===== config.mk =====
export PLATFORM = asap7
export DESIGN_NAME = part_1_init_xchg_flat
export DESIGN_NICKNAME = d
export VERILOG_FILES = /design/src/rtl/part_1_init_xchg_if.sv /design/src/rtl/part_1_init_xchg.sv /design/src/flat_wrapper.sv
export SDC_FILE = /design/constraint.sdc
export NUM_CORES = 1
export LEC_CHECK = 0
export ABC_AREA = 0
export BUFFER_PORTS_ARGS = -buffer_cell BUFx2_ASAP7_75t_R
export CAP_MARGIN = 20
export CORE_MARGIN = 0.75
export CORE_UTILIZATION = 35
export CORNER = TC
export CTS_BUF_LIST = BUFx16f_ASAP7_75t_R
export DETAILED_ROUTE_END_ITERATION = 7
export REMOVE_ABC_BUFFERS = 1
export SYNTH_ARGS = -nofsm -noshare
export SYNTH_HDL_FRONTEND = slang
export SYNTH_SLANG_ARGS = --single-unit
export TNS_END_PERCENT = 100

===== constraint.sdc =====
# times in ps, capacitances in fF
create_clock -name clk_i -period 837 [get_ports clk_i]
set_input_delay 0 -clock clk_i [delete_from_list [all_inputs] [get_ports clk_i]]
set_output_delay 0 -clock clk_i [all_outputs]
set_load 0.5 [all_outputs]

===== src/rtl/part_1_init_xchg_if.sv =====
// Transport-side handshake bundle for the initiator vector exchange controller.
// The controller drives the put side and consumes the get side through the master modport.
interface part_1_init_xchg_if #(
  parameter int unsigned N = 9
);
  logic         put_valid;
  logic         put_ready;
  logic [1:0]   put_ch;
  logic [N-1:0] put_data;
  logic         get_valid;
  logic [N-1:0] get_data;

  modport master (
    output put_valid, put_ch, put_data,
    input  put_ready, get_valid, get_data
  );

  modport slave (
    input  put_valid, put_ch, put_data,
    output put_ready, get_valid, get_data
  );
endinterface


===== src/rtl/part_1_init_xchg.sv =====
// Initiator-side vector exchange: snapshot stimulus on each mission-clock rise, push it per channel,
// freeze the mission clock until the target response returns. Optional macro: PART_1_INIT_XCHG_DBG_VECT_EN.
module part_1_init_xchg #(
  parameter int unsigned N      = 9,
  parameter int unsigned NCH    = 3,
  parameter int unsigned WD_MAX = 10000,
  parameter int unsigned WD_W   = 14
) (
  input  logic               clk_i,
  input  logic               rst_i,
  input  logic               clk_0_h,
  input  logic               wen0,
  input  logic               wen1,
  input  logic               wen2,
  input  logic [7:0]         i_data0,
  input  logic [7:0]         i_data1,
  input  logic [7:0]         i_data2,
  part_1_init_xchg_if.master xchg,
  output logic               valid,
  output logic [7:0]         o_data,
  output logic               freeze_clk,
  output logic               busy,
  output logic               wd_err,
  output logic               ovr
);

  typedef enum logic [1:0] {
    S_IDLE,
    S_SEND,
    S_WAIT_RSP,
    S_ERROR
  } state_t;

`ifdef PART_1_INIT_XCHG_DBG_VECT_EN
  localparam logic [1:0] LAST_CH = 2'(NCH);
`else
  localparam logic [1:0] LAST_CH = 2'(NCH - 1);
`endif
  localparam logic [WD_W-1:0] WD_LIM = WD_W'(WD_MAX);

  state_t          r_state;
  state_t          w_state_nx;

  logic            r_clk0_s;
  logic            r_clk0_d;
  logic            r_edge;
  logic [1:0]      r_ch_cnt;
  logic [WD_W-1:0] r_wd;
  logic [N-1:0]    r_shadow0;
  logic [N-1:0]    r_shadow1;
  logic [N-1:0]    r_shadow2;
`ifdef PART_1_INIT_XCHG_DBG_VECT_EN
  logic [N-1:0]    r_vect_dbg;
`endif

  logic            w_capture;
  logic            w_put_vld;
  logic            w_put_fire;
  logic            w_last;
  logic            w_rsp_ok;
  logic            w_timeout;
  logic            w_wd_inc;
  logic [N-1:0]    w_put_data;

  assign w_last     = (r_ch_cnt == LAST_CH);
  assign w_put_fire = w_put_vld & xchg.put_ready;

  always_ff @(posedge clk_i or posedge rst_i) begin
    if (rst_i) r_state <= S_IDLE;
    else       r_state <= w_state_nx;
  end

  always_comb begin
    w_state_nx = r_state;
    w_capture  = 1'b0;
    w_put_vld  = 1'b0;
    w_rsp_ok   = 1'b0;
    w_timeout  = 1'b0;
    w_wd_inc   = 1'b0;
    freeze_clk = 1'b1;
    busy       = 1'b1;
    case (r_state)
      S_IDLE: begin
        freeze_clk = 1'b0;
        busy       = 1'b0;
        if (r_edge) begin
          w_capture  = 1'b1;
          w_state_nx = S_SEND;
        end
      end
      S_SEND: begin
        w_put_vld = 1'b1;
        if (xchg.put_ready && w_last) w_state_nx = S_WAIT_RSP;
      end
      S_WAIT_RSP: begin
        // A response arriving on the timeout cycle still counts as success.
        if (xchg.get_valid) begin
          w_rsp_ok   = 1'b1;
          w_state_nx = S_IDLE;
        end else if (r_wd == WD_LIM) begin
          w_timeout  = 1'b1;
          w_state_nx = S_ERROR;
        end else begin
          w_wd_inc = 1'b1;
        end
      end
      S_ERROR: begin
        w_state_nx = S_ERROR;
      end
      default: begin
        w_state_nx = S_IDLE;
      end
    endcase
  end

  always_comb begin
    w_put_data = '0;
    if (w_put_vld) begin
      case (r_ch_cnt)
        2'd0:    w_put_data = r_shadow0;
        2'd1:    w_put_data = r_shadow1;
        2'd2:    w_put_data = r_shadow2;
`ifdef PART_1_INIT_XCHG_DBG_VECT_EN
        default: w_put_data = r_vect_dbg;
`else
        default: w_put_data = '0;
`endif
      endcase
    end
  end

  assign xchg.put_valid = w_put_vld;
  assign xchg.put_ch    = w_put_vld ? r_ch_cnt : 2'd0;
  assign xchg.put_data  = w_put_data;

  // clk_0_h is sampled once before the delay stage so the edge pulse sees a registered copy.
  always_ff @(posedge clk_i or posedge rst_i) begin
    if (rst_i) begin
      r_clk0_s <= 1'b0;
      r_clk0_d <= 1'b0;
      r_edge   <= 1'b0;
    end else begin
      r_clk0_s <= clk_0_h;
      r_clk0_d <= r_clk0_s;
      r_edge   <= r_clk0_s & ~r_clk0_d;
    end
  end

  always_ff @(posedge clk_i or posedge rst_i) begin
    if (rst_i) begin
      r_shadow0 <= '0;
      r_shadow1 <= '0;
      r_shadow2 <= '0;
    end else if (w_capture) begin
      r_shadow0 <= {wen0, i_data0};
      r_shadow1 <= {wen1, i_data1};
      r_shadow2 <= {wen2, i_data2};
    end
  end

  always_ff @(posedge clk_i or posedge rst_i) begin
    if (rst_i) begin
      r_ch_cnt <= '0;
    end else if (w_capture) begin
      r_ch_cnt <= '0;
    end else if (w_put_fire && !w_last) begin
      r_ch_cnt <= r_ch_cnt + 2'd1;
    end
  end

  always_ff @(posedge clk_i or posedge rst_i) begin
    if (rst_i) begin
      r_wd <= '0;
    end else if (w_put_fire && w_last) begin
      r_wd <= '0;
    end else if (w_wd_inc) begin
      r_wd <= r_wd + 1'b1;
    end
  end

  always_ff @(posedge clk_i or posedge rst_i) begin
    if (rst_i) begin
      valid  <= 1'b0;
      o_data <= '0;
    end else if (w_rsp_ok) begin
      valid  <= xchg.get_data[8];
      o_data <= xchg.get_data[7:0];
    end
  end

  always_ff @(posedge clk_i or posedge rst_i) begin
    if (rst_i) begin
      wd_err <= 1'b0;
      ovr    <= 1'b0;
    end else begin
      if (w_timeout) wd_err <= 1'b1;
      if (r_edge && (r_state != S_IDLE)) ovr <= 1'b1;
    end
  end

`ifdef PART_1_INIT_XCHG_DBG_VECT_EN
  always_ff @(posedge clk_i or posedge rst_i) begin
    if (rst_i)         r_vect_dbg <= '0;
    else if (w_rsp_ok) r_vect_dbg <= r_vect_dbg + 1'b1;
  end
`endif

endmodule

===== src/flat_wrapper.sv =====
// flat-port wrapper written by rule: the top's interface ports become plain ports
module part_1_init_xchg_flat 
#(
  parameter int unsigned N      = 9,
  parameter int unsigned NCH    = 3,
  parameter int unsigned WD_MAX = 10000,
  parameter int unsigned WD_W   = 14
)
  (clk_i, rst_i, clk_0_h, wen0, wen1, wen2, i_data0, i_data1, i_data2, valid, o_data, freeze_clk, busy, wd_err, ovr, xchg_put_valid, xchg_put_ch, xchg_put_data, xchg_put_ready, xchg_get_valid, xchg_get_data);
  part_1_init_xchg_if #(.N(N)) xchg_i ();
  input  logic clk_i;
  input  logic rst_i;
  input  logic clk_0_h;
  input  logic wen0;
  input  logic wen1;
  input  logic wen2;
  input  logic [7:0] i_data0;
  input  logic [7:0] i_data1;
  input  logic [7:0] i_data2;
  output logic valid;
  output logic [7:0] o_data;
  output logic freeze_clk;
  output logic busy;
  output logic wd_err;
  output logic ovr;
  output wire logic [$bits(xchg_i.put_valid)-1:0] xchg_put_valid;
  output wire logic [$bits(xchg_i.put_ch)-1:0] xchg_put_ch;
  output wire logic [$bits(xchg_i.put_data)-1:0] xchg_put_data;
  input wire logic [$bits(xchg_i.put_ready)-1:0] xchg_put_ready;
  input wire logic [$bits(xchg_i.get_valid)-1:0] xchg_get_valid;
  input wire logic [$bits(xchg_i.get_data)-1:0] xchg_get_data;
  assign xchg_put_valid = xchg_i.put_valid;
  assign xchg_put_ch = xchg_i.put_ch;
  assign xchg_put_data = xchg_i.put_data;
  assign xchg_i.put_ready = xchg_put_ready;
  assign xchg_i.get_valid = xchg_get_valid;
  assign xchg_i.get_data = xchg_get_data;
  part_1_init_xchg #(.N(N), .NCH(NCH), .WD_MAX(WD_MAX), .WD_W(WD_W)) u_core (.clk_i(clk_i), .rst_i(rst_i), .clk_0_h(clk_0_h), .wen0(wen0), .wen1(wen1), .wen2(wen2), .i_data0(i_data0), .i_data1(i_data1), .i_data2(i_data2), .xchg(xchg_i), .valid(valid), .o_data(o_data), .freeze_clk(freeze_clk), .busy(busy), .wd_err(wd_err), .ovr(ovr));
endmodule

===== asap7_excerpts/config.mk =====
# Some lines of asap7/config.mk
# A value set with ?= is a default, which the design's own settings replace.
export DONT_USE_CELLS          = *x1p*_ASAP7* *xp*_ASAP7*
export DONT_USE_CELLS          += SDF* ICG*
export PLACE_DENSITY ?= 0.60
export MIN_ROUTING_LAYER       ?= M2
export MIN_CLK_ROUTING_LAYER   ?= M4
export MAX_ROUTING_LAYER       ?= M7

===== asap7_excerpts/tech.lef =====
# Some lines of asap7/lef/asap7_tech_1x_201209.lef
LAYER M1
  TYPE ROUTING ;
  DIRECTION VERTICAL ;
  PITCH 0.036 ;
  WIDTH 0.018 ;
END M1
LAYER M2
  TYPE ROUTING ;
  DIRECTION HORIZONTAL ;
  WIDTH 0.018 ;
  PITCH 0.045 0.036 ;
END M2
LAYER M3
  TYPE ROUTING ;
  DIRECTION VERTICAL ;
  PITCH 0.036 ;
  WIDTH 0.018 ;
END M3
LAYER M4
  TYPE ROUTING ;
  DIRECTION HORIZONTAL ;
  PITCH 0.048 ;
  WIDTH 0.024 ;
END M4
LAYER M5
  TYPE ROUTING ;
  DIRECTION VERTICAL ;
  PITCH 0.048 ;
  WIDTH 0.024 ;
END M5
LAYER M6
  TYPE ROUTING ;
  DIRECTION HORIZONTAL ;
  PITCH 0.064 ;
  WIDTH 0.032 ;
END M6
LAYER M7
  TYPE ROUTING ;
  DIRECTION VERTICAL ;
  PITCH 0.064 ;
  WIDTH 0.032 ;
  TYPE ROUTING ;
  DIRECTION VERTICAL ;
END M7
# Some lines of asap7/lef/asap7sc7p5t_28_R_1x_220121a.lef
SITE asap7sc7p5t
  CLASS CORE ;
  SIZE 0.054 BY 0.270 ;
END asap7sc7p5t

===== asap7_excerpts/setRC.tcl =====
# Some lines of asap7/setRC.tcl
# Resistance in kohm and capacitance in fF, per um of wire. Final timing uses extracted values instead.
set_layer_rc -layer M2 -resistance 4.62311E-02 -capacitance 1.84542E-01
set_layer_rc -layer M3 -resistance 3.63251E-02 -capacitance 1.53955E-01
set_layer_rc -layer M4 -resistance 2.03083E-02 -capacitance 1.89434E-01
set_layer_rc -layer M5 -resistance 1.93005E-02 -capacitance 1.71593E-01
set_layer_rc -layer M6 -resistance 1.18619E-02 -capacitance 1.76146E-01
set_layer_rc -layer M7 -resistance 1.25311E-02 -capacitance 1.47030E-01
set_wire_rc -signal -resistance 3.23151E-02 -capacitance 1.73323E-01
set_wire_rc -clock -resistance 5.13971E-02 -capacitance 1.44549E-01

===== asap7_excerpts/cells.lib =====
/* An excerpt, not the whole library; the values are those that the flow read. It holds, for a
   selection of cell families, the type with the most total area after synthesis of run 1. Some
   cells of the worst setup path after synthesis of run 1 are included. Delay tables are given for
   some arcs of that path, cut to the rows and columns near its slews and loads. Of an arc's
   conditions, only those that set its delay on the path are kept. Further tables are examples, with
   their first few index points only. Units and nominal conditions, the same in each file, are given
   once. Other cells, attributes and tables are omitted. */
/* asap7/lib/NLDM/asap7sc7p5t_INVBUF_RVT_TT_nldm_220122.lib.gz */
library (asap7sc7p5t_INVBUF_RVT_TT_nldm_211120) {
  delay_model : table_lookup;
  capacitive_load_unit (1,ff);
  leakage_power_unit : "1pW";
  time_unit : "1ps";
  voltage_unit : "1V";
  input_threshold_pct_fall : 50;
  input_threshold_pct_rise : 50;
  nom_temperature : 25;
  nom_voltage : 0.7;
  output_threshold_pct_fall : 50;
  output_threshold_pct_rise : 50;
  slew_lower_threshold_pct_fall : 10;
  slew_lower_threshold_pct_rise : 10;
  slew_upper_threshold_pct_fall : 90;
  slew_upper_threshold_pct_rise : 90;
  operating_conditions (PVT_0P7V_25C) {
    process : 1;
    temperature : 25;
    voltage : 0.7;
  }
  cell (BUFx2_ASAP7_75t_R) {
    area : 0.0729;
    leakage_power () {
      value : 136.426;
    }
    pin (Y) {
      direction : output;
      function : "A";
    }
    pin (A) {
      direction : input;
      capacitance : 0.534279;
      rise_capacitance : 0.534279;
      fall_capacitance : 0.53423;
    }
  }
  cell (INVx1_ASAP7_75t_R) {
    area : 0.04374;
    leakage_power () {
      value : 51.1588;
    }
    pin (Y) {
      direction : output;
      function : "!A";
    }
    pin (A) {
      direction : input;
      capacitance : 0.619928;
      rise_capacitance : 0.619928;
      fall_capacitance : 0.619647;
    }
  }
}
/* asap7/lib/NLDM/asap7sc7p5t_OA_RVT_TT_nldm_211120.lib.gz */
library (asap7sc7p5t_OA_RVT_TT_nldm_211120) {
  power_lut_template (power_template_7x7_x1) {
    variable_1 : input_transition_time;
    variable_2 : total_output_net_capacitance;
  }
  cell (OA21x2_ASAP7_75t_R) {
    area : 0.10206;
    leakage_power () {
      value : 177.822;
    }
    pin (Y) {
      direction : output;
      function : "(A1 * B) + (A2 * B)";
      internal_power () {
        related_pin : "B";
        when : "(!A1 * A2)";
        rise_power (power_template_7x7_x1) {
          index_1 ("5, 10");
          index_2 ("1.44, 2.88");
          values ( \
            "0.171632, 0.179926", \
            "0.167973, 0.176017" \
          );
        }
      }
    }
    pin (A1) {
      direction : input;
      capacitance : 0.554684;
      rise_capacitance : 0.547145;
      fall_capacitance : 0.554684;
    }
    pin (A2) {
      direction : input;
      capacitance : 0.584891;
      rise_capacitance : 0.583924;
      fall_capacitance : 0.584891;
    }
    pin (B) {
      direction : input;
      capacitance : 0.572654;
      rise_capacitance : 0.572654;
      fall_capacitance : 0.565111;
    }
  }
}
/* asap7/lib/NLDM/asap7sc7p5t_SEQ_RVT_TT_nldm_220123.lib */
library (asap7sc7p5t_SEQ_RVT_TT_nldm_220123) {
  lu_table_template (delay_template_7x7) {
    variable_1 : input_net_transition;
    variable_2 : total_output_net_capacitance;
  }
  power_lut_template (passive_power_template_7x1) {
    variable_1 : input_transition_time;
  }
  cell (DFFASRHQNx1_ASAP7_75t_R) {
    area : 0.37908;
    leakage_power () {
      value : 288.555;
    }
    pin (QN) {
      direction : output;
      function : "IQN";
      timing () {
        related_pin : "CLK";
        timing_sense : non_unate;
        timing_type : rising_edge;
        cell_fall (delay_template_7x7) {
          index_1 ("5, 10");
          index_2 ("2.88, 5.76, 11.52");
          values ( \
            "67.2161, 80.6453, 102.26", \
            "68.9454, 82.3745, 103.994" \
          );
        }
      }
    }
    pin (CLK) {
      direction : input;
      capacitance : 0.462899;
      rise_capacitance : 0.462899;
      fall_capacitance : 0.461096;
      internal_power () {
        when : "(!D * !RESETN * !SETN * !QN)";
        rise_power (passive_power_template_7x1) {
          index_1 ("5, 10, 20");
          values ( \
            "0.267014, 0.264108, 0.259228" \
          );
        }
      }
    }
    pin (D) {
      direction : input;
      capacitance : 0.561679;
      rise_capacitance : 0.561679;
      fall_capacitance : 0.558755;
    }
    pin (RESETN) {
      direction : input;
      capacitance : 0.73979;
      rise_capacitance : 0.73979;
      fall_capacitance : 0.737324;
    }
    pin (SETN) {
      direction : input;
      capacitance : 1.07945;
      rise_capacitance : 1.07724;
      fall_capacitance : 1.07945;
    }
    ff (IQN,IQNN) {
      clear : "!SETN";
      clocked_on : "CLK";
      next_state : "!D";
      preset : "!RESETN";
    }
  }
}
/* asap7/lib/NLDM/asap7sc7p5t_SIMPLE_RVT_TT_nldm_211120.lib.gz */
library (asap7sc7p5t_SIMPLE_RVT_TT_nldm_211120) {
  lu_table_template (delay_template_7x7_x1) {
    variable_1 : input_net_transition;
    variable_2 : total_output_net_capacitance;
  }
  cell (AND2x2_ASAP7_75t_R) {
    area : 0.08748;
    pin (Y) {
      direction : output;
      function : "(A * B)";
      timing () {
        related_pin : "B";
        timing_sense : positive_unate;
        timing_type : combinational;
        cell_rise (delay_template_7x7_x1) {
          index_1 ("5, 10, 20");
          index_2 ("1.44, 2.88");
          values ( \
            "19.3874, 22.9997", \
            "21.042, 24.6474", \
            "24.0901, 27.6689" \
          );
        }
      }
    }
    pin (A) {
      direction : input;
      capacitance : 0.483326;
      rise_capacitance : 0.483326;
      fall_capacitance : 0.470103;
    }
    pin (B) {
      direction : input;
      capacitance : 0.526322;
      rise_capacitance : 0.526025;
      fall_capacitance : 0.526322;
    }
  }
  cell (NAND2x1_ASAP7_75t_R) {
    area : 0.08748;
    leakage_power () {
      value : 91.2355;
    }
    pin (Y) {
      direction : output;
      function : "(!A) + (!B)";
    }
    pin (A) {
      direction : input;
      capacitance : 0.990183;
      rise_capacitance : 0.990183;
      fall_capacitance : 0.953971;
    }
    pin (B) {
      direction : input;
      capacitance : 0.990331;
      rise_capacitance : 0.988843;
      fall_capacitance : 0.990331;
    }
  }
  cell (OR3x1_ASAP7_75t_R) {
    area : 0.08748;
    pin (Y) {
      direction : output;
      function : "(A) + (B) + (C)";
      timing () {
        related_pin : "C";
        timing_sense : positive_unate;
        timing_type : combinational;
        cell_fall (delay_template_7x7_x1) {
          index_1 ("5, 10, 20");
          index_2 ("1.44, 2.88");
          values ( \
            "31.5357, 37.4773", \
            "32.6708, 38.621", \
            "34.7543, 40.6799" \
          );
        }
      }
    }
    pin (A) {
      direction : input;
      capacitance : 0.591509;
      rise_capacitance : 0.591509;
      fall_capacitance : 0.589412;
    }
    pin (B) {
      direction : input;
      capacitance : 0.553062;
      rise_capacitance : 0.541743;
      fall_capacitance : 0.553062;
    }
    pin (C) {
      direction : input;
      capacitance : 0.553348;
      rise_capacitance : 0.540973;
      fall_capacitance : 0.553348;
    }
  }
  cell (OR4x1_ASAP7_75t_R) {
    area : 0.10206;
    pin (Y) {
      direction : output;
      function : "(A) + (B) + (C) + (D)";
      timing () {
        related_pin : "A";
        timing_sense : positive_unate;
        timing_type : combinational;
        cell_fall (delay_template_7x7_x1) {
          index_1 ("40, 80");
          index_2 ("0.72, 1.44");
          values ( \
            "40.6072, 44.657", \
            "49.3428, 53.5045" \
          );
        }
      }
    }
    pin (A) {
      direction : input;
      capacitance : 0.596175;
      rise_capacitance : 0.596175;
      fall_capacitance : 0.592498;
    }
    pin (B) {
      direction : input;
      capacitance : 0.551855;
      rise_capacitance : 0.541074;
      fall_capacitance : 0.551855;
    }
    pin (C) {
      direction : input;
      capacitance : 0.547777;
      rise_capacitance : 0.537029;
      fall_capacitance : 0.547777;
    }
    pin (D) {
      direction : input;
      capacitance : 0.567232;
      rise_capacitance : 0.554792;
      fall_capacitance : 0.567232;
    }
  }
  cell (OR5x1_ASAP7_75t_R) {
    area : 0.11664;
    pin (Y) {
      direction : output;
      function : "(A) + (B) + (C) + (D) + (E)";
      timing () {
        related_pin : "E";
        timing_sense : positive_unate;
        timing_type : combinational;
        cell_fall (delay_template_7x7_x1) {
          index_1 ("20, 40");
          index_2 ("1.44, 2.88, 5.76");
          values ( \
            "52.9409, 60.2208, 72.0801", \
            "56.1852, 63.4548, 75.3126" \
          );
        }
      }
    }
    pin (A) {
      direction : input;
      capacitance : 0.516661;
      rise_capacitance : 0.516661;
      fall_capacitance : 0.515297;
    }
    pin (B) {
      direction : input;
      capacitance : 0.469667;
      rise_capacitance : 0.458156;
      fall_capacitance : 0.469667;
    }
    pin (C) {
      direction : input;
      capacitance : 0.468006;
      rise_capacitance : 0.456165;
      fall_capacitance : 0.468006;
    }
    pin (D) {
      direction : input;
      capacitance : 0.468636;
      rise_capacitance : 0.457041;
      fall_capacitance : 0.468636;
    }
    pin (E) {
      direction : input;
      capacitance : 0.505944;
      rise_capacitance : 0.493509;
      fall_capacitance : 0.505944;
    }
  }
  cell (XOR2x2_ASAP7_75t_R) {
    area : 0.16038;
    pin (Y) {
      direction : output;
      function : "(A * !B) + (!A * B)";
      timing () {
        related_pin : "B";
        timing_sense : negative_unate;
        timing_type : combinational;
        when : "A";
        cell_rise (delay_template_7x7_x1) {
          index_1 ("10, 20, 40");
          index_2 ("1.44, 2.88, 5.76");
          values ( \
            "34.2749, 38.0655, 44.5554", \
            "37.7394, 41.5295, 48.0387", \
            "43.6157, 47.4716, 53.9766" \
          );
        }
      }
    }
    pin (A) {
      direction : input;
      capacitance : 0.920837;
      rise_capacitance : 0.839147;
      fall_capacitance : 0.920837;
    }
    pin (B) {
      direction : input;
      capacitance : 0.972031;
      rise_capacitance : 0.972031;
      fall_capacitance : 0.964337;
    }
  }
}

After elaboration in Yosys (flattened, before gate mapping)
Index checks and enable logic that the tools add are counted.

word-level totals
  register bits = 59
  input bits = 41
  output and inout bits = 25

operators by class
  add/subtract/negate cells = 2
  eq/ne operators = 9
  muxes and demuxes = 24
  bitwise logic cells = 3
  reductions and logical operators = 11

operator list
  operator                                                number
  two-way mux 14 bit                                      2
  case mux 9 bit (3 select lines)                         1
  adder 14 x 1 -> 14 bit (second input constant)          1
  == test 14 bit (second input constant)                  1
  two-way mux 2 bit                                       7
  two-way mux 1 bit                                       12
  two-way mux 9 bit                                       1
  case mux 2 bit (4 select lines)                         1
  == test 2 bit (second input constant)                   3
  nonzero test 2 bit                                      3
  == test 2 x 1 -> 1 bit (second input constant)          2
  logical AND 1 bit                                       4
  zero test 2 bit                                         2
  inequality test 2 x 1 -> 1 bit (second input constant)  2
  inequality test 3 x 2 -> 1 bit (second input constant)  1
  AND reduction 3 bit                                     1
  adder 2 x 1 -> 2 bit (second input constant)            1
  bitwise AND 1 bit                                       2
  zero test 1 bit                                         1
  NOT 1 bit                                               1

Longest topological paths before layout
Gate-level depths: netlist of run 1.

  depth after elaboration = 6
  mapped depth = 7
  depth with buffers taken out = 5

Worst setup path after synthesis of run 1
Ideal clock, no wire load.

  kind = reg-to-reg
  start = register u_core.r_wd[0]
  end = register u_core.r_wd[9]
  arrival = 274.5 ps
  required time = 818.2 ps
  path slack = 543.7 ps
  cell stages (with the launch flop) = 6
  path buffers = 0
  clock period less this slack = 293.3 ps
  cell sequence = DFFASRHQNx1 > OR4x1 > OR3x1 > OR5x1 > XOR2x2 > AND2x2

on the way
  word-level cells in the longest chain between the ends = 5

ends and longest elaborated chain
  item                                                                            line                     RTL
  start: declaration                                                              part_1_init_xchg.sv:48   logic [WD_W-1:0] r_wd;
  start signal: assignment                                                        part_1_init_xchg.sv:177  r_wd <= r_wd + 1'b1;
  parallel branches: the longest is 5 deep, another holds adder 14 x 1 -> 14 bit  --

Several ways; the timed one is not identified. The select of a mux whose other input is x is not followed.
A chain may end at the register's enable or synchronous reset.

Final worst setup path of run 1
  start = register u_core.r_ch_cnt[1]
  end = output xchg_put_data[3]

on the way
  word-level cells in the longest chain between the ends = 3

ends and longest elaborated chain
  item                                   line                     RTL
  start: declaration                     part_1_init_xchg.sv:47   logic [1:0] r_ch_cnt;
  start signal: assignment               part_1_init_xchg.sv:167  r_ch_cnt <= r_ch_cnt + 2'd1;
  == test 2 bit (tied with other cells)  part_1_init_xchg.sv:119  case (r_ch_cnt)
  case mux 9 bit (3 select lines) *      part_1_init_xchg.sv:119
  two-way mux 9 bit *                    part_1_init_xchg.sv:118  if (w_put_vld) begin
  end: declaration                       flat_wrapper.sv:28       output wire logic [$bits(xchg_i.put_data)-1:0] xchg_put_data;

Mark *: on every way between the ends. The rest lies on a longest branch, timed or not.

Use of the excerpt's cells after synthesis of run 1
instances and area
  library cell                   number  area (um^2)
  DFFASRHQNx1                    59      22.366
  OA21x2                         47      4.797
  NAND2x1                        48      4.199
  INVx1                          32      1.400
  BUFx2                          16      1.166
  AND2x2                         9       0.787
  OR3x1                          9       0.787
  XOR2x2                         3       0.481
  OR5x1                          3       0.350
  OR4x1                          3       0.306
  types not in the excerpt (16)  61      6.634
  total                          290     43.273

Cell delays on the worst setup path before layout of run 1
Ideal clock, no wire load.

start of the path
  kind = reg-to-reg
  clock arrival at the launching flip-flop = 0.0 ps

arc by arc
  library cell  pins     edges       slew at the input (ps)  fanout  load capacitance (fF)  arc delay (ps)
  DFFASRHQNx1   CLK->QN  rise->fall  0.0                     6       4.38                   72.5
  OR4x1         A->Y     fall->fall  47.7                    2       1.06                   44.2
  OR3x1         C->Y     fall->fall  17.0                    4       2.53                   38.6
  OR5x1         E->Y     fall->fall  24.2                    4       3.04                   61.5
  XOR2x2        B->Y     fall->rise  32.6                    1       0.53                   39.0
  AND2x2        B->Y     rise->rise  9.5                     1       0.56                   18.7

end of the path
  arrival = 274.5 ps
  required time = 818.2 ps
  path slack = 543.7 ps

==> results of run 1 <==
-- tightest hold or removal path, stage by stage --
cell     delay (ps)
BUFx2            14
BUFx2            19
OAI21x1           9
AO21x1           20
-- kinds of logic after synthesis --
kind of cell,Yosys count
other,1
AO/OA/AOI/OAI,75
flip-flops,59
AND/OR/NAND/NOR,97
buffers and inverters,49
XOR/XNOR,9
-- layout make-up --
type | count | area, um^2 | area share
sequential | 59 | 22.4 | 0.370
multi-input combinational | 181 | 18.2 | 0.301
timing repair buffer | 142 | 10.4 | 0.171
clock buffer | 9 | 2.89 | 0.0477
tie | 59 | 2.58 | 0.0426
tap | 80 | 2.33 | 0.0385
inverter | 32 | 1.41 | 0.0234
clock inverter | 7 | 0.379 | 0.00626
-- power breakdown --
| part | internal (mW) | leakage [nW] | switching (mW) |
|---|---|---|---|
| sequential | 0.124 | 9.83 | 0.0382 |
| clock | 0.0752 | 4.91 | 0.0380 |
| combinational | 0.0739 | 28.7 | 0.0396 |
| total | 0.273 | 43.4 | 0.116 |
-- per-layer routing --
layer | vias up | part of all wire | GRT usage
M1 | 1279 | - | -
M2 | 1759 | 0.39 | 0.148
M3 | 169 | 0.50 | 0.132
M4 | 39 | 0.081 | 0.0207
M5 | 0 | 0.029 | 0.0250
M6 | 0 | 0 | 0
M7 | - | 0 | 0
-- per-stage QoR --
stage,total power [mW],hold WS (ps),std cells,util,setup WS (ps)
detailed placement,0.271,5.66,476,0.432,495
CTS,0.391,1.60,569,0.506,482
floorplan,0.250,-10.4,331,-,526
global placement,0.270,5.57,476,0.432,500
finish,0.389,4.49,569,0.506,486
global route,0.404,5.88,569,0.506,471
-- sequential cells by signal, summed over array words and instances, names as in the netlist, 2 cells and up --
register	cells
u_core.r_wd	14
u_core.r_state	2
u_core.r_shadow0	9
u_core.o_data	8
u_core.r_shadow1	9
u_core.r_ch_cnt	2
u_core.r_shadow2	9
-- cells in the final DEF, fill, tap and decap left out, drive strengths merged --
cell type  Yosys  routed
AO31           1       1
AND4           3       3
BUF           17     151
OA211         11      11
XNOR2          6       6
OR5            3       3
AND3           9       9
OAI21          6       6
NAND2         48      48
INV           32      39
DFFASRHQN     59      59
NOR2          11      11
XOR2           3       3
AND5           1       1
AND2           9       9
OR3            9       9
OR2            1       1
AOI21          5       5
TIEHI          1      59
OR4            3       3
AO21           5       5
OA21          47      47
-- final timing paths --
check / endpoint / slack [ps]
hold reg to reg: u_core.r_clk0_d / 50
min in group asynchronous: u_core.o_data[5] / 16
hold / removal: u_core.r_state[0] / 4
setup reg to reg: u_core.r_wd[10] / 494
max in group asynchronous: u_core.r_state[0] / 772
setup / recovery: xchg_put_data[3] / 486
==> metrics.cfg, run 1 <==
[global_route]
grt_start_max_net_pins = 60
grt_usage = 0.0663
overflow = 0
grt_pass1_vias = 3170
grt_pass1_wl_um = 1400

[sta]
hold_violations = 0
finalMaxSlewViolations = 0
fmax_mhz = 2850
rsz0062_at_grt = no
min_period_ps = 351
fin_crit_sh = 0.419
finalSetupViolations = 0
skew_ps = 2.97
relSlewSlack = 0.172
worst_pin_slew_ps = 265
timing.setup.tns_ps = 0

[setup_path]
arrival_ps = 351
slowest_stage = DFFASRHQNx1
reg2reg_depth = 5
cp_num_buf_inv = 1
cp-startpoint = u_core.r_ch_cnt[1]
worstPathRequired_ps = 837
crit_path_max_fanout = 22
slowest_delay_ps = 126
cp_top_family = simple AND/OR/NAND/NOR gates
crit_chain = NAND2x1 > NOR2x1 > OA21x2 > BUFx2
endpoint_kind = output port
rr_startpoint = u_core.r_ch_cnt[1]
critical_path_class = reg2out
start_kind = flip-flop
cp.depth = 4

[pwr]
power_density_nw_per_um2 = 6430
p_leak_nw = 43.4
vdd_ir_drop_max_mv = 2.77

[routing]
drcViolationCount = 0
drtPass1Iterations = 4
wl_m2_um = 316
vias = 3246
m3_wirelength_um = 412
antenna_left = 0
finalWirelength_um = 819
routed_via_density = 5.70
wire_per_inst_um = 1.44
drt-initial-drc-count = 54
dr_wl_m4_um = 66

[synthesis]
ys_warn_count = 1
synth.avg_cell_area_um2 = 0.149
ys.flop_type = DFFASRHQNx1
synth_cell_types = 26
synth.cell_area_um2 = 43.3
yosys.area_share.xor_xnor = 0.0337
synthAdderAreaFrac = 0
ys_seq_area_frac = 0.517
synth_async_sr_flop_share = 1.00
synth_seq_cells = 59
synth_comb_area_leader = simple AND/OR/NAND/NOR gates
synth_top_cell_area_share = 0.517
synth_most_common_cell = DFFASRHQNx1
yosys.area_share.simple = 0.201
synth_area_leaders = DFFASRHQNx1, OA21x2, NAND2x1
synth.top_cells.by_count = DFFASRHQNx1, NAND2x1, OA21x2
synth_compound_area_frac = 0.186
yosys.area.top_type = DFFASRHQNx1
netlist_instances = 290

[cells_and_area]
antenna_cells = 0
nFillCells = 630
layout-drive-gt1-share = 0.483
nets = 525
areaGrowthSynthToFinish_pct = 39.9
finalInstanceArea_um2 = 60.5

[cts]
clockRootBuffer = BUFx16f
htreeDepth = 3
clock_latency_ps = 46
path_clk_slew_ps = 9
ctsHoldBuffers = 77
cts_sinks = 59
clk_path_buf_depth = 2
cts_tree = done
cts_resized = 0
post-cts-setup-buffers = 0
cts_buffers = 9

[run]
drv_cap = 0

[worst_hold_path]
hp-class = in2reg
hold_start = xchg_get_valid
hold_path_depth = 4

[floorplanning]
fp.coreArea_um2 = 120
io_pins = 66
die_w_um = 12.6
dieArea_um2 = 159
num_rows = 40
start_util = 0.362
die_h_um = 12.6

[placed_design]
hpwl_um = 541
place_congestion = 0.552
io_buffers = 65
place_area_um2 = 51.6

[outcome]
status = complete, no violations

(Power assumes the default switching activity.)
==> run 2, diff against run 1 <==
Clock period 837 ps to 281 ps, I/O delays scaled along.
==> metrics.cfg, run 2 (synthesis gave the netlist of run 1 again) <==
[floorplanning]
num_rows = 40
fp.coreArea_um2 = 120
dieArea_um2 = 159
die_h_um = 12.6
start_util = 0.362
io_pins = 66
die_w_um = 12.6

[cells_and_area]
most-common-layout-cells = BUFx2, DFFASRHQNx1, TIEHIx1, NAND2x1, OA21x2
regMostFlops = u_core.r_wd
regArea_um2 = 22.4
layout-drive-gt1-share = 0.509
areaGrowthSynthToFinish_pct = 44.5
nFillCells = 659
final_common_cell = BUFx2
antenna_cells = 0
fin_util = 0.523
largest_register_ff_count = 14
multi_input_area_um2 = 18.3
nets = 545

[sta]
finalSetupViolations = 0
rsz0062_at_grt = no
skew_ps = 3.38
fin_crit_sh = 0.974
timing.setup.tns_ps = 0
fmax_mhz = 3650
worst_pin_slew_ps = 160
layout_setup_ws_ps = 7.26
relSlewSlack = 0.501
hold_violations = 0
finalMaxSlewViolations = 0
min_period_ps = 274

[setup_path]
rr_startpoint = u_core.r_wd[2]
critical_path_class = reg2reg
endpoint_kind = flip-flop
crit_path_max_fanout = 4
cp-startpoint = u_core.r_wd[2]
worstPathRequired_ps = 308
start_kind = flip-flop
arrival_ps = 300

[pwr]
p_clk_frac = 0.288
pwr-share-comb = 0.329
switching_share = 0.298
power_mw = 1.18
pwr-share-seq = 0.383
power_switching_uw = 353
power_density_nw_per_um2 = 18900
p_leak_nw = 47.4
vdd_ir_drop_max_mv = 8.02
internal_power_uw = 832

[cts]
clk_path_buf_depth = 2
post-cts-setup-buffers = 0
htreeDepth = 3
cts_buffers = 9
path_clk_slew_ps = 9
clockRootBuffer = BUFx16f
cts_tree = done
clock_latency_ps = 46
cts_sinks = 59

[routing]
antenna_left = 0
routed_via_density = 5.63
m3_wirelength_um = 416
wire_per_inst_um = 1.42
wl_m2_um = 318
finalWirelength_um = 835
dr_wl_m4_um = 73
vias = 3317
drcViolationCount = 0
drtPass1Iterations = 2
drt-initial-drc-count = 39

[outcome]
status = complete, no violations

[global_route]
grt_start_max_net_pins = 37
grt_pass1_vias = 3285
grtUsagem3 = 0.137
grt_pass1_wl_um = 1430
grt-busiest-layer = M2
m2_usage = 0.144
use_m4 = 0.0264
grt_usage = 0.0683
overflow = 0

[run]
drv_cap = 0

[placed_design]
hpwl_um = 586
place_congestion = 0.532
io_buffers = 65
pre_cts_ws_ps = 4.11

[worst_hold_path]
hold_start = xchg_get_valid
hp-class = in2reg

[run 2: cell count changes in the layout (fill, tap and decap cells not counted), sizes merged]
cell / change
BUF: +20
[run 2: metrics by stage]
stage,instance area [um^2],hold slack (ps),cells
6_report,62.5,4.95,589
5_1_grt,62.5,5.81,589
4_1_cts,62.5,3.04,589
3_5_place_dp,53.5,5.51,495
3_3_place_gp,53.5,5.58,495
2_1_floorplan,44.6,-10.4,331
[run 2: cell type report]
type	instances	area share
multi-input cells	181	0.292
clock inverters	7	0.00676
inverters	32	0.0226
well taps	80	0.0373
tie cells	59	0.0413
flip-flops and latches	59	0.358
repair buffers	162	0.196
clock buffers	9	0.0462
[run 2: per-layer routing]
| metal | vias up | part of all wire |
|---|---|---|
| M1 | 1319 | - |
| M2 | 1814 | 0.38 |
| M3 | 146 | 0.50 |
| M4 | 38 | 0.087 |
| M5 | 0 | 0.032 |
| M6 | 0 | 0 |
| M7 | - | 0 |
[run 2: power groups by stage]
stage	registers [mW]	logic (mW)	clock network (mW)
global route	0.462	0.412	0.355
finish	0.454	0.389	0.341
global placement	0.455	0.370	0
floorplan	0.471	0.275	0
CTS	0.454	0.390	0.346
detailed placement	0.457	0.371	0
[run 2: final timing paths]
kind                                     endpoint  slack (ps)  depth (start not counted)
worst min-delay path            u_core.r_state[0]           5                          4
worst max-delay path              u_core.r_wd[13]           7                          5
worst max register to register    u_core.r_wd[13]           7                          5
worst min register to register    u_core.r_clk0_d          50                          1
min in group asynchronous        u_core.o_data[5]           7                          3
max in group asynchronous           u_core.wd_err         180                          4
[run 2: timing repair]
action,4_1_cts,5_1_grt
endpoints found under the hold margin,75,0
hold buffers,78,0
resized for setup,0,1
setup endpoints to repair,0,11
[run 2: critical path, cell delays in order (launching register included)]
cell and delay (ps):
DFFASRHQNx1 60, OR4x1 45, OR5x1 58, OR5x1 56, XNOR2x1 14, AND2x2 21
==> run 3, diff against run 2 <==
Settings changed: SETUP_SLACK_MARGIN set to 40.0.
==> metrics.cfg, run 3 (synthesis gave the netlist of run 1 again) <==
[routing]
dr_wl_m4_um = 76
drcViolationCount = 0
wire_per_inst_um = 1.44
drtPass1Iterations = 2
top_layer = M5
wl_m2_um = 335
vias = 3421
antenna_left = 0
m3_wirelength_um = 437
finalWirelength_um = 876
drt-initial-drc-count = 47
routed_via_density = 5.63

[global_route]
overflow = 0
grt_usage = 0.0713
grt_pass1_wl_um = 1490
grt_pass1_vias = 3393
grt_start_max_net_pins = 37

[cells_and_area]
most-common-layout-cells = BUFx2, DFFASRHQNx1, TIEHIx1, NAND2x1, OA21x2
largest_register_ff_count = 14
final_common_cell = BUFx2
finalInstanceArea_um2 = 65.0
nets = 564
layout-drive-gt1-share = 0.530
antenna_cells = 0
areaGrowthSynthToFinish_pct = 50.2
regMostFlops = u_core.r_wd

[cts]
clockRootBuffer = BUFx16f
clk_path_buf_depth = 2
path_clk_slew_ps = 9
cts_tree = done
htreeDepth = 3
cts_sinks = 59
clock_latency_ps = 46
cts_buffers = 9

[floorplanning]
die_h_um = 12.6
io_pins = 66
start_util = 0.362
dieArea_um2 = 159
num_rows = 40
die_w_um = 12.6
fp.coreArea_um2 = 120

[sta]
worst_pin_slew_ps = 159
finalMaxSlewViolations = 0
rsz0062_at_grt = yes
relSlewSlack = 0.504
min_period_ps = 268
fmax_mhz = 3730
hold_violations = 0
skew_ps = 3.37
fin_crit_sh = 0.955
finalSetupViolations = 0

[pwr]
internal_power_uw = 864
pwr-share-seq = 0.367
p_clk_frac = 0.277
switching_share = 0.300
power_switching_uw = 370
power_density_nw_per_um2 = 19000
p_leak_nw = 52.4
vdd_ir_drop_max_mv = 8.28
power_mw = 1.23
pwr-share-comb = 0.356

[setup_path]
endpoint_kind = flip-flop
start_kind = flip-flop
slowest_stage = DFFASRHQNx1
crit_path_max_fanout = 4
arrival_ps = 295
worstPathRequired_ps = 308
slowest_delay_ps = 58
crit_chain = OR4x1 > OR3x1 > OR5x1 > XOR2x2 > AND2x2
critical_path_class = reg2reg

[run]
drv_cap = 0

[worst_hold_path]
hp-class = in2reg

[placed_design]
place_congestion = 0.532
place_area_um2 = 53.5
io_buffers = 65
hpwl_um = 586

[outcome]
status = complete, no violations

## run 3: changes by cell type in the layout (fill, tap and decap cells not counted), sizes merged
cell,change
BUF,+18
NAND2,+1
## run 3: per-layer routing
metal | GRT usage | up-vias
M1 | - | 1358
M2 | 0.151 | 1861
M3 | 0.145 | 164
M4 | 0.0266 | 38
M5 | 0.0270 | 0
M6 | 0 | 0
M7 | 0 | -
## run 3: power by group through the flow
stage / logic (mW) / clock network (mW) / registers [mW]
after floorplan: 0.275 / 0 / 0.471
after global placement: 0.370 / 0 / 0.455
after detailed placement: 0.371 / 0 / 0.457
after CTS: 0.432 / 0.346 / 0.453
after global routing: 0.464 / 0.355 / 0.460
final: 0.440 / 0.342 / 0.452
## run 3: stage by stage
stage	util	hold slack [ps]	std cells	setup TNS, ps	setup slack, ps
6_report	0.544	5.15	608	0	12.6
5_1_grt	0.544	5.81	608	0	7.22
4_1_cts	0.540	3.04	606	0	13.4
3_5_place_dp	0.447	5.51	495	0	4.11
3_3_place_gp	0.447	5.58	495	0	8.47
2_1_floorplan	-	-10.4	331	-543	-29.8
## run 3: worst max-delay path: cells and delay by family, from the launching register on
kind             cells  cell delay (ps)
XOR/XNOR             1               40
flip-flops           1               58
AND/OR/NAND/NOR      4              150
## run 3: what timing repair did
| action | CTS | global route |
|---|---|---|
| gates cloned | 3 | 0 |
| endpoints found under the setup margin | 27 | 24 |
| endpoints found under the hold margin | 75 | 0 |
| gates resized for setup | 19 | 9 |
| pin swaps | 22 | 27 |
| setup buffers | 14 | 2 |
| hold buffers | 78 | 0 |
## run 3: layout make-up
cell class | count | area (um^2)
sequential | 59 | 22.4
tie | 59 | 2.58
fill | 640 | 54.5
tap | 80 | 2.33
multi-input combinational | 182 | 18.7
clock inverter | 7 | 0.423
clock buffer | 9 | 2.89
timing repair buffer | 180 | 14.3
inverter | 32 | 1.43
## run 3: path summary, 6_finish.rpt
path / from / end / slack, ps / cells past startpoint
worst max-delay path: u_core.r_wd[0] / u_core.r_wd[9] / 13 / 5
worst min-delay path: xchg_get_valid / u_core.r_state[0] / 5 / 4
worst max register to register: u_core.r_wd[0] / u_core.r_wd[9] / 13 / 5
worst min register to register: u_core.r_clk0_s / u_core.r_clk0_d / 50 / 1
max in group asynchronous: rst_i / u_core.wd_err / 181 / 4
min in group asynchronous: rst_i / u_core.o_data[5] / 7 / 3
